## src/rtl/pipelined_shifter.sv

```systemverilog
// rtl/pipelined_shifter.sv - Pipelined log2 barrel shifter (LSL/LSR/ASR/ROR) with valid/ready handshakes
// Shamt bits are consumed MSB first; the SHAMT_W levels are spread evenly over STAGES register stages.
module pipelined_shifter #(
  parameter int WIDTH   = 64,
  parameter int SHAMT_W = $clog2(WIDTH),
  parameter int STAGES  = 2,
  parameter int TAG_W   = 4
) (
  input  logic               clk,
  input  logic               reset,
  input  logic               in_valid,
  output logic               in_ready,
  input  logic [WIDTH-1:0]   in_value,
  input  logic [SHAMT_W-1:0] in_shamt,
  input  logic [1:0]         in_op,
  input  logic [TAG_W-1:0]   in_tag,
  output logic               out_valid,
  input  logic               out_ready,
  output logic [WIDTH-1:0]   out_result,
  output logic               out_carry,
  output logic               out_zero,
  output logic [TAG_W-1:0]   out_tag
);

  localparam logic [1:0] OP_LSL = 2'b00;
  localparam logic [1:0] OP_LSR = 2'b01;
  localparam logic [1:0] OP_ASR = 2'b10;
  localparam logic [1:0] OP_ROR = 2'b11;

  // Index k of src_* is the input side of stage k: stage 0 sees the ports, stage k sees stage k-1.
  logic [STAGES-1:0]              st_v;
  logic [STAGES-1:0]              load;
  logic [STAGES-1:0]              src_v;
  logic [STAGES-1:0][WIDTH-1:0]   src_val;
  logic [STAGES-1:0][SHAMT_W-1:0] src_shamt;
  logic [STAGES-1:0][1:0]         src_op;
  logic [STAGES-1:0][TAG_W-1:0]   src_tag;
  logic [STAGES-1:0]              src_cy;

  logic [SHAMT_W-1:0] lsl_idx;
  logic [SHAMT_W-1:0] rsh_idx;
  logic               in_cy;

  function automatic logic [WIDTH-1:0] shift_level(input logic [WIDTH-1:0] p,
                                                   input logic [1:0]       op,
                                                   input int               d);
    case (op)
      OP_LSL:  shift_level = p << d;
      OP_LSR:  shift_level = p >> d;
      OP_ASR:  shift_level = $signed(p) >>> d;
      default: shift_level = (p >> d) | (p << (WIDTH - d));
    endcase
  endfunction

  // ROR has no shifted-out bit up front; its carry slot holds "shamt nonzero" until the last stage.
  always_comb begin
    lsl_idx = SHAMT_W'(0) - in_shamt;
    rsh_idx = in_shamt - SHAMT_W'(1);
    case (in_op)
      OP_LSL:  in_cy = in_value[lsl_idx];
      OP_ROR:  in_cy = 1'b1;
      default: in_cy = in_value[rsh_idx];
    endcase
    if (in_shamt == '0)
      in_cy = 1'b0;
  end

  assign src_v[0]     = in_valid;
  assign src_val[0]   = in_value;
  assign src_shamt[0] = in_shamt;
  assign src_op[0]    = in_op;
  assign src_tag[0]   = in_tag;
  assign src_cy[0]    = in_cy;
  assign in_ready     = load[0];

  for (genvar k = 0; k < STAGES; k++) begin : g_stage
    logic [WIDTH-1:0] lvl;
    logic             cy_nxt;
    logic             v_q;
    logic [WIDTH-1:0] val_q;
    logic [TAG_W-1:0] tag_q;
    logic             cy_q;

    // A stage can load if any stage from here to the output has a hole, or the output drains.
    assign load[k] = out_ready || !(&st_v[STAGES-1:k]);
    assign st_v[k] = v_q;

    always_comb begin
      lvl = src_val[k];
      for (int j = 0; j < SHAMT_W; j++) begin
        if (((j * STAGES) / SHAMT_W) == k && src_shamt[k][SHAMT_W-1-j])
          lvl = shift_level(lvl, src_op[k], 1 << (SHAMT_W - 1 - j));
      end
    end

    if (k == STAGES - 1) begin : g_last
      logic zero_q;

      assign cy_nxt = (src_op[k] == OP_ROR) ? (src_cy[k] && lvl[WIDTH-1]) : src_cy[k];

      always_ff @(posedge clk or posedge reset) begin
        if (reset)
          zero_q <= 1'b0;
        else if (load[k] && src_v[k])
          zero_q <= (lvl == '0);
      end

      assign out_valid  = v_q;
      assign out_result = val_q;
      assign out_carry  = cy_q;
      assign out_zero   = zero_q;
      assign out_tag    = tag_q;
    end else begin : g_mid
      logic [SHAMT_W-1:0] shamt_q;
      logic [1:0]         op_q;

      assign cy_nxt = src_cy[k];

      always_ff @(posedge clk or posedge reset) begin
        if (reset) begin
          shamt_q <= '0;
          op_q    <= '0;
        end else if (load[k] && src_v[k]) begin
          shamt_q <= src_shamt[k];
          op_q    <= src_op[k];
        end
      end

      assign src_v[k+1]     = v_q;
      assign src_val[k+1]   = val_q;
      assign src_shamt[k+1] = shamt_q;
      assign src_op[k+1]    = op_q;
      assign src_tag[k+1]   = tag_q;
      assign src_cy[k+1]    = cy_q;
    end

    always_ff @(posedge clk or posedge reset) begin
      if (reset) begin
        v_q   <= 1'b0;
        val_q <= '0;
        tag_q <= '0;
        cy_q  <= 1'b0;
      end else if (load[k]) begin
        v_q <= src_v[k];
        if (src_v[k]) begin
          val_q <= lvl;
          tag_q <= src_tag[k];
          cy_q  <= cy_nxt;
        end
      end
    end
  end

endmodule

```

## config.mk

```make
export PLATFORM = ihp-sg13g2
export DESIGN_NAME = pipelined_shifter
export DESIGN_NICKNAME = d
export VERILOG_FILES = /design/src/rtl/pipelined_shifter.sv
export SDC_FILE = /design/constraint.sdc
export NUM_CORES = 1
export LEC_CHECK = 0
export ABC_CLOCK_PERIOD_IN_PS = 3400
export BUFFER_PORTS_ARGS = -buffer_cell sg13g2_buf_4
export CAP_MARGIN = 20
export CORE_UTILIZATION = 55
export DETAILED_ROUTE_END_ITERATION = 10
export PLACE_DENSITY = 0.74
export SLEW_MARGIN = 10
export SYNTH_ARGS = -nofsm -noshare
export SYNTH_HDL_FRONTEND = slang
export SYNTH_SLANG_ARGS = --single-unit
```

## constraint.sdc

```tcl
create_clock -name clk -period 3.4 [get_ports clk]
set_input_delay 0.34 -clock clk [delete_from_list [all_inputs] [get_ports clk]]
set_output_delay 0.34 -clock clk [all_outputs]
set_load 0.01 [all_outputs]
```

==> reports/qor.yml, run 1 <==
crit_start: "g_stage[0].g_mid.shamt_q[2]"
critPathLaunchType: "flop"
setup_viol: 0
cp_max_fo: 8
dp_hpwl_um: 77300
first_pass_iters: 5
coreArea_um2: 57200
synthesis.nets: 2526
drive_gt1_share_pct: 7.83
netlist.area_leader.share_pct: 22.5
fanout_violations: 1
fin_skew_ns: 0.0216
netlist_instances: 2446
clock_tree.root_cell: "buf_8"
drcViolationCount: 0
worstSetupEndpointType: "flop"
cp.depth: 14
max_freq_mhz: 383
max_stage_delay_ns: 0.26
layout.nets: 2763
final_util_pct: 61.4
synth_area_um2: 31800
overflow: 0
hold_violations: 0
drt_iter0_drc: 2364
final_cell_mix: "buf_1 (372), o21ai_1 (306), a21oi_1 (303)"
gp_congestion: 0.609
crit_type: "flop to flop"
dieWidth_um: 276
antenna_found_initial: 0
netlist.top_cell.by_area: "dfrbpq_1"
cap_violations: 0
track_usage_pct: 15.9
fp.dieH_um: 276
worst_r2r_endpoint: "out_zero"
synthToLayoutAreaGrowth_pct: 10.3
grt_pass1_wl_um: 141000
cts_resized: 0
h-tree-depth: 5
cp.arrival_ns: 2.86
vias: 20710
clk_pin_slew_ns: 0.03
seq_area_frac_synth_pct: 22.5
finalSetupTns_ns: 0
finalPower_mw: 8.76
ys_warn_count: 1
crit_top_cell: "buf_1"
numCtsBuffers: 49
power_leakage_nw: 1580
register_area_um2: 7150
tapCellCount: 0
hold_class: "input port to flop"
cts_max_path_buffers: 3
wl_um: 95000
worst_slew_pin_slew_ns: 0.661
vdd_ir_drop_max_v: 0.00755
holdBufCountCts: 0
synth_cell_types: 35
ys_ff_latch: 146
start_util_pct: 55.7
multiInputGateArea_um2: 20900
diodes: 0
avgSynthCellArea_um2: 13.0
outcome: "finished, violations left"
port_buffers: 151
fin_hold_ws_ns: 0.127
cts_sinks: 146
grt_max_degree: 17
endpoint: "out_zero"
drtAntennaViolNets: 0
min_from: "in_valid"
violations: "max-fanout violations"
period_share_pct: 76.8
finalCriticalPeriod_ns: 2.61
io_pins: 152
cp_num_buf_inv: 5
slew_viol_final: 0
die_area_um2: 75900
power_density_nw_per_um2: 250
required_ns: 3.65
cts_setup_buffers: 0
max_slew_margin_pct: 73.6
r2r_cells: 14
cp_top_family: "simple AND/OR/NAND/NOR gates"
reg2reg_slack_ns: 0.79
cts_tree: "built"
vias_per_cell: 7.68
insertion_delay_ns: 0.39
critPathSlowestCell: "nor4_1"
rows: 63
fillCellCount: 3119
crit_chain: "buf_1 -> buf_1 -> buf_1 -> buf_1 -> buf_1 -> nand2b_1 -> nand3_1 -> and3_1 -> nor3_1 -> or3_1 -> nand4_1 -> nor4_1 -> nand4_1 -> o21ai_1"
rsz0062_at_grt: "false"
synth.area.top_cells: "dfrbpq_1 (22%), mux2_1 (12%), o21ai_1 (8.7%)"
r2r-start: "g_stage[0].g_mid.shamt_q[2]"
first_global_vias: 19357
final_common_cell: "buf_1"
post_drt_wl_per_cell_um: 35.3
through the flow:
stage	std cells	cell area [um2]	setup WS, ns
final	2695	35100	0.788
after global routing	2695	35100	0.643
after CTS	2695	35100	0.892
after detailed placement	2632	33500	0.857
after global placement	2632	33500	0.928
after floorplan	2446	31800	0.363
worst min-delay path by stage:
stage | slack [ns] | endpoint | depth (start not counted)
after floorplan | 0.26 | g_stage[0].cy_q | 2
after global placement | 0.27 | g_stage[0].val_q[0] | 2
after detailed placement | 0.28 | g_stage[0].val_q[0] | 2
after CTS | 0.11 | g_stage[0].v_q | 2
after global routing | 0.1 | g_stage[0].v_q | 2
final | 0.13 | g_stage[0].v_q | 2
power breakdown:
part,internal (mW),switching (mW)
clock network,1.41,0.641
logic,1.55,1.94
registers,2.92,0.299
worst reg2reg max path, stage by stage (launching register included):
cell and delay (ns):
dfrbpq_1 0.24, buf_1 0.21, buf_1 0.17, buf_1 0.17, buf_1 0.18, buf_1 0.17
nand2b_1 0.12, nand3_1 0.13, and3_1 0.12, nor3_1 0.08, or3_1 0.20, nand4_1 0.14
nor4_1 0.26, nand4_1 0.18, o21ai_1 0.10
per-layer routing:
metal	track usage [%]	part of all wire, %	wire length [um]
Metal2	38.1	42	40300
Metal3	24.4	44	41500
Metal4	2.59	13	12600
Metal5	0.0948	0.67	636
cell families (layout without fill, tap and decap cells):
group	Yosys count	after routing	share of synthesized area, %
XOR/XNOR	3	3	0.137
multiplexers	274	274	19.4
flip-flops	146	146	22.5
AO/OA/AOI/OAI	847	847	26.7
buffers and inverters	433	682	11.7
AND/OR/NAND/NOR	743	743	19.5
cell type report:
cell class	instances	area share [%]
Multi-Input combinational cell	1867	59.6
Sequential cell	146	20.4
Timing Repair Buffer	528	14.1
Clock buffer	49	4.29
Inverter	91	1.42
Clock inverter	14	0.217
state kept, by name, summed over array words and instances (netlist names):
register               flops
g_stage.val_q             64
out_result                64
g_stage.tag_q              4
out_tag                    4
g_stage.g_mid.shamt_q      3
g_stage.g_mid.op_q         2
g_stage.cy_q               1
g_stage.v_q                1
out_carry                  1
out_valid                  1
out_zero                   1
cells in the mapped netlist:
library cell and n:
o21ai_1 306, a21oi_1 303, nand2_1 232, buf_1 229
mux2_1 214, nor2_1 165, dfrbpq_1 146, a22oi_1 101
inv_1 90, a221oi_1 72, a21o_1 64, nand2b_1 63
and2_1 62, buf_2 62, mux4_1 60, nand3_1 53
nor2b_1 51, nor3_1 39, buf_4 28, or2_1 22
buf_8 20, nand4_1 12, nor4_1 10, or3_1 10
and3_1 9, nand3b_1 8, buf_16 3, nor4_2 3
or4_1 2, xnor2_1 2, a21oi_2 1, and4_1 1
inv_2 1, nor2_2 1, xor2_1 1
Power figures use the tool's default switching activity.
==> inputs of run 2 (changes only) <==
Settings changed: ABC_AREA set to 1, ABC_CLOCK_PERIOD_IN_PS 3400 to 2200, PLACE_DENSITY 0.74 to 0.78.
Clock period 3.4 ns to 2.2 ns, I/O delays scaled along.
==> run 2 against run 1 <==
Effect of this change:
- the run still ends with max-fanout violations unresolved
- sequential cell count unchanged
- die area decreased by 10%
- core utilization grew 1.2 points
- critical path depth grew 2
- sequential share of layout area up 2.3 points
- clock-buffer cell count did not move
- cell count grew 2.8%
- routed wire length is 17% lower
- clock power increased by 57%
- clock skew about the same
- worst hold slack worse by 0.047 ns
- sequential power rose by 57%
- highest routed layer unchanged
==> reports/qor.yml, run 2 <==
max_freq_mhz: 489  # +28%
grt_pass1_wl_um: 121000  # -15%
cts_tree: "built"
first_global_vias: 17550  # -9.3%
power_leakage_nw: 1340  # -15%
worst_slew_pin_slew_ns: 0.406  # -0.255 ns
diodes: 0  # unchanged
placed_area_um2: 29900  # -11%
synthesis.nets: 2534  # +0.32%
first_pass_iters: 5  # unchanged
vias: 18872  # -8.9%
hold_violations: 0  # unchanged
seq_area_frac_synth_pct: 25.5  # +3.0 points
min_to: "out_valid"
ys_ff_latch: 146  # unchanged
cts_sinks: 146  # unchanged
grt_max_degree: 17  # unchanged
numCtsBuffers: 49  # unchanged
synth_cell_types: 31  # -11%
fin_skew_ns: 0.0218  # +0.000214 ns
track_usage_pct: 14.9  # -1.0 points
drt_iter0_drc: 1794  # -24%
reg2reg_slack_ns: 0.16  # -0.63 ns
slew_viol_final: 0  # unchanged
insertion_delay_ns: 0.38  # about the same
netlist_instances: 2454  # +0.33%
overflow: 0  # unchanged
violations: "max-fanout violations"
worstSetupEndpointType: "flop"
avgSynthCellArea_um2: 11.4  # -12%
holdPathStages: 4  # +2
min_from: "out_ready"
synth_area_um2: 28100  # -12%
netlist_top_cells_count: "nand2_1 (630), nand3_1 (308), inv_1 (207)"
cap_violations: 0  # unchanged
period_share_pct: 92.9  # +16 points
final_cell_mix: "nand2_1 (629), nand3_1 (308), buf_1 (276)"
max_stage_delay_ns: 0.27  # about the same
dieWidth_um: 261  # -5.3%
dp_cells: 2703  # +2.7%
power_density_nw_per_um2: 413  # +65%
port_buffers: 151  # unchanged
synth.area.top_cells: "dfrbpq_1 (25%), nand2_1 (16%), nand3_1 (10%)"
rows: 59  # -6.3%
fp.dieH_um: 261  # -5.3%
r2r-start: "g_stage[0].g_mid.op_q[1]"
start_util_pct: 55.8  # +0.13 points
final_common_cell: "nand2_1"
h-tree-depth: 5  # unchanged
die_area_um2: 68100  # -10%
tapCellCount: 0  # unchanged
synth_flop_cell: "dfrbpq_1"
fanout_violations: 1  # unchanged
final_util_pct: 62.6  # +1.2 points
clk_pin_slew_ns: 0.03  # about the same
netlist.area_leader.share_pct: 25.5  # +3.0 points
finalNonFillerCells: 2770  # +2.8%
drtAntennaViolNets: 0  # unchanged
outcome: "finished, violations left"
required_ns: 2.45  # -1.20 ns
io_pins: 152  # unchanged
synthToLayoutAreaGrowth_pct: 12.3
antenna_found_initial: 0  # unchanged
finalSetupTns_ns: 0  # unchanged
critPathLaunchType: "flop"
cp.arrival_ns: 2.30  # -0.56 ns
rsz0062_at_grt: "true"
stdcell_area_um2: 31500  # -10%
crit_chain: "inv_8 -> nand2_2 -> buf_2 -> nor2_2 -> buf_2 -> buf_1 -> nand3_1 -> nand2_1 -> nor2_1 -> nor2_1 -> nand2_1 -> nor2_2 -> nand2_2 -> nor2_2 -> nand2_2 -> nand2_2"
hold_class: "input port to flop"
layout.nets: 2838  # +2.7%
cts_max_path_buffers: 3  # unchanged
r2r_cells: 16  # +2
worst_r2r_endpoint: "out_zero"
yosysMostFrequentCell: "nand2_1"
clock_tree.root_cell: "buf_8"
vdd_ir_drop_max_v: 0.00965  # +28%
netlist.top_cell.by_area: "dfrbpq_1"
finalCriticalPeriod_ns: 2.04  # -0.568 ns
ys_warn_count: 1  # unchanged
coreArea_um2: 50300  # -12%
max_slew_margin_pct: 83.8  # +10 points
setup_viol: 0  # unchanged
vias_per_cell: 6.81  # -11%
drcViolationCount: 0  # unchanged
critPathSlowestCell: "dfrbpq_1"
dp_hpwl_um: 64500  # -17%
crit_top_cell: "nand2_2"
gp_congestion: 0.604  # -0.80%
drive_gt1_share_pct: 12.9  # +5.0 points
cp_max_fo: 8  # unchanged
crit_type: "flop to flop"
wl_um: 78400  # -17%
post_drt_wl_per_cell_um: 28.3  # -20%
## run 2: cell count changes after synthesis, moves of 58 or more
cell	before	now
mux2_1	214	67
nand3_1	53	308
o21ai_1	306	164
inv_1	90	207
a221oi_1	72	13
nand2_2	0	58
buf_1	229	85
mux4_1	60	0
nand2_1	232	630
a21oi_1	303	141
## run 2: layout make-up
type                    count  area (um2)
multi-input cells        1875       16900
fillers                  2833       18800
repair buffers            464        4640
inverters                 222        1270
clock inverters            14        76.2
clock buffers              49        1500
flip-flops and latches    146        7150
## run 2: worst max path at each step
stage / end / start / cells after the start
3_3_place_gp: out_zero / g_stage[0].g_mid.op_q[1] / 17
5_1_grt: out_zero / g_stage[0].g_mid.op_q[1] / 16
3_5_place_dp: out_zero / g_stage[0].g_mid.op_q[1] / 17
2_1_floorplan: g_stage[0].cy_q / reset / 1
4_1_cts: out_zero / g_stage[0].g_mid.op_q[1] / 17
6_report: out_zero / g_stage[0].g_mid.op_q[1] / 16
## run 2: cells by family after synthesis
group | count (synthesis) | share of synthesized area [%]
buf+inv | 433 | 14.4
compound gates | 481 | 16.9
mux | 67 | 4.33
simple gates | 1327 | 38.8
flops | 146 | 25.5
## run 2: timing repair
action                                  CTS  global route
hold buffers                              2             2
endpoints found under the hold margin     2             2
gates resized for setup                   0             3
setup buffers                             0             0
endpoints found under the setup margin    0             2
## run 2: per-layer routing
metal,up-vias,share of wire [%],track usage (%),wire (um)
Metal2,8670,45,36.2,35500
Metal3,1271,45,23.9,35300
Metal5,-,0.50,0.0202,394
Metal1,8880,-,-,-
Metal4,51,9.2,0.747,7210
## run 2: where the power goes
part	internal, mW	switching [mW]	total [mW]
Clock	2.18	1.04	3.21
Sequential	4.70	0.364	5.06
Combinational	1.99	2.74	4.73
## run 2: per-stage QoR
step                      hold WS (ns)  setup slack (ns)  total power, mW
final                           0.0801             0.155             13.0
after global routing            0.0330           -0.0401             13.7
after detailed placement         0.287             0.133             9.71
after CTS                       0.0172            0.0605             13.0
after floorplan                  0.271             0.501             8.05
after global placement           0.283             0.204             9.63
## run 2: worst max-delay path: cells and delay by family, from the launching register on
kind	cells	cell delay (ns)
simple gates	12	1.08
buf+inv	4	0.56
flops	1	0.27
==> inputs of run 3 (changes only) <==
Settings changed: REMOVE_ABC_BUFFERS set to 1.
==> run 3 against run 2 <==
Effect of this change:
- the run still ends with max-fanout violations unresolved
- worst hold slack lost 0.047 ns
- sequential cell count did not move
- sequential share of layout area fell by 0.068 points
- clock power decreased by 1%
- register-to-register slack better by 0.05 ns
- routed wire length down 3.4%
- fmax up 2.6%
- critical endpoint unchanged
- largest cell class unchanged
- highest routed layer unchanged
==> reports/qor.yml, run 3 (synthesis results as in run 2) <==
outcome: "finished, violations left"
cts_resized: 0  # unchanged
holdBufCountCts: 0  # -2
hold_violations: 0  # unchanged
reg2reg_slack_ns: 0.21  # +0.05 ns
holdPathStages: 3  # -1
finalPower_mw: 12.9  # -0.42%
hold_class: "input port to flop"
stdcell_area_um2: 31600  # +0.30%
placed_area_um2: 30000  # +0.50%
drtAntennaViolNets: 0  # unchanged
intPower_mw: 8.88  # +0.20%
drcViolationCount: 0  # unchanged
clk_pin_slew_ns: 0.02  # about the same
max_slew_margin_pct: 86.3  # +2.5 points
seq_power_share_pct: 39.2  # +0.3 points
power_density_nw_per_um2: 410  # -0.72%
grt_pass1_wl_um: 117000  # -3.0%
drt_iter0_drc: 1836  # +2.3%
antenna_found_initial: 0  # unchanged
first_pass_iters: 5  # unchanged
vias_per_cell: 6.73  # -1.2%
final_cell_mix: "nand2_1 (630), nand3_1 (308), buf_1 (282)"
fin_skew_ns: 0.0139  # -0.00790 ns
period_share_pct: 90.6  # -2.4 points
switching_share_pct: 31.4  # -0.43 points
cts_tree: "built"
min_to: "g_stage[0].tag_q[3]"
final_common_cell: "nand2_1"
rsz0062_at_grt: "false"
cap_violations: 0  # unchanged
violations: "max-fanout violations"
cp_top_family: "simple AND/OR/NAND/NOR gates"
r2r_cells: 17  # +1
wl_um: 75800  # -3.4%
dp_cells: 2709  # +0.22%
synthToLayoutAreaGrowth_pct: 12.6
fp.dieH_um: 261  # unchanged
dp_hpwl_um: 62900  # -2.5%
insertion_delay_ns: 0.38  # about the same
register_area_um2: 7150  # unchanged
min_from: "in_tag[3]"
cts_max_path_buffers: 3  # unchanged
finalNonFillerCells: 2773  # +0.11%
grt_max_degree: 17  # unchanged
first_global_vias: 17786  # +1.3%
crit_chain: "nor2_2 -> buf_8 -> buf_1 -> nand2_1 -> nand3_1 -> nand3_1 -> nand2_1 -> nor2b_1 -> nand2_1 -> nand3_1 -> nor2_2 -> nand2_1 -> nor2_2 -> nand2_2 -> nor2_2 -> nand2_2 -> nand2_2"
dieWidth_um: 261  # unchanged
drive_gt1_share_pct: 12.8  # -0.086 points
power_frac_clock_pct: 24.5  # -0.2 points
combPwrFrac_pct: 36.3  # about the same
gp_congestion: 0.604  # about the same
rows: 59  # unchanged
max_freq_mhz: 502  # +2.6%
port_buffers: 151  # unchanged
start_util_pct: 55.8  # unchanged
overflow: 0  # unchanged
required_ns: 2.46  # about the same
worstSetupEndpointType: "flop"
clock_tree.root_cell: "buf_8"
diodes: 0  # unchanged
cp_num_buf_inv: 2  # -2
numCtsBuffers: 49  # unchanged
critPathLaunchType: "flop"
setup_viol: 0  # unchanged
multiInputGateArea_um2: 16900  # about the same
post_drt_wl_per_cell_um: 27.3  # -3.5%
power_leakage_nw: 1340  # about the same
cts_sinks: 146  # unchanged
vdd_ir_drop_max_v: 0.00897  # -7.0%
coreArea_um2: 50300  # unchanged
max_stage_delay_ns: 0.27  # about the same
fanout_violations: 1  # unchanged
finalCriticalPeriod_ns: 1.99  # -0.0526 ns
cp_max_fo: 8  # unchanged
layout.nets: 2841  # +0.11%
critPathSlowestCell: "dfrbpq_1"
track_usage_pct: 14.3  # -0.57 points
die_area_um2: 68100  # unchanged
io_pins: 152  # unchanged
finalSetupTns_ns: 0  # unchanged
cts_setup_buffers: 0  # unchanged
slew_viol_final: 0  # unchanged
tapCellCount: 0  # unchanged
worst_r2r_endpoint: "out_zero"
fillCellCount: 2824  # -0.32%
h-tree-depth: 5  # unchanged
p_switching_mw: 4.07  # -1.8%
cp.arrival_ns: 2.25  # -0.05 ns
crit_type: "flop to flop"
vias: 18662  # -1.1%
worst_slew_pin_slew_ns: 0.344  # -0.0617 ns
r2r-start: "g_stage[0].g_mid.op_q[1]"
-- run 3: worst reg2reg max path, stage delays in order (launching register included) --
cell,delay (ns)
dfrbpq_1,0.27
nor2_2,0.16
buf_8,0.12
buf_1,0.18
nand2_1,0.10
nand3_1,0.07
nand3_1,0.12
nand2_1,0.07
nor2b_1,0.06
nand2_1,0.05
nand3_1,0.14
nor2_2,0.08
nand2_1,0.10
nor2_2,0.12
nand2_2,0.07
nor2_2,0.09
nand2_2,0.07
nand2_2,0.03
-- run 3: routing by layer --
layer | GRT usage, % | wire length (um) | share of wire (%) | vias up
Metal3 | 22.6 | 34300 | 45 | 1156
Metal4 | 1.46 | 7560 | 10 | 15
Metal5 | 0 | 38 | 0.050 | -
Metal2 | 34.5 | 33900 | 45 | 8586
Metal1 | - | - | - | 8905
-- run 3: area by class of cell --
type / count / area share [%]
Multi-Input combinational cell: 1875 / 53.4
Sequential cell: 146 / 22.6
Timing Repair Buffer: 467 / 15.0
Clock buffer: 49 / 4.76
Inverter: 222 / 4.00
Clock inverter: 14 / 0.241
-- run 3: power by group through the flow --
| stage | registers [mW] | clock network [mW] | logic (mW) |
|---|---|---|---|
| final | 5.08 | 3.17 | 4.70 |
| after detailed placement | 5.10 | 0 | 4.60 |
| after global routing | 5.16 | 3.31 | 5.14 |
| after global placement | 5.08 | 0 | 4.52 |
| after floorplan | 5.13 | 0 | 2.59 |
| after CTS | 5.09 | 3.17 | 4.64 |
-- run 3: how the worst max path moves through the flow --
stage / startpoint / cells past startpoint / to / slack [ns]
3_3_place_gp: g_stage[0].g_mid.op_q[1] / 16 / out_zero / 0.32
2_1_floorplan: in_op[1] / 7 / g_stage[0].val_q[54] / -1.38
4_1_cts: g_stage[0].g_mid.op_q[1] / 17 / out_zero / 0.25
5_1_grt: g_stage[0].g_mid.op_q[1] / 17 / out_zero / 0.07
6_report: g_stage[0].g_mid.op_q[1] / 17 / out_zero / 0.21
3_5_place_dp: g_stage[0].g_mid.op_q[1] / 17 / out_zero / 0.26
-- run 3: through the flow --
step | hold WS [ns] | setup slack, ns | utilization (%)
detailed placement | 0.285 | 0.262 | 59.7
CTS | 0.00601 | 0.255 | 62.8
floorplan | 0.271 | -1.38 | -
global route | 0.00861 | 0.0743 | 62.8
global placement | 0.282 | 0.322 | 59.7
finish | 0.0335 | 0.208 | 62.8
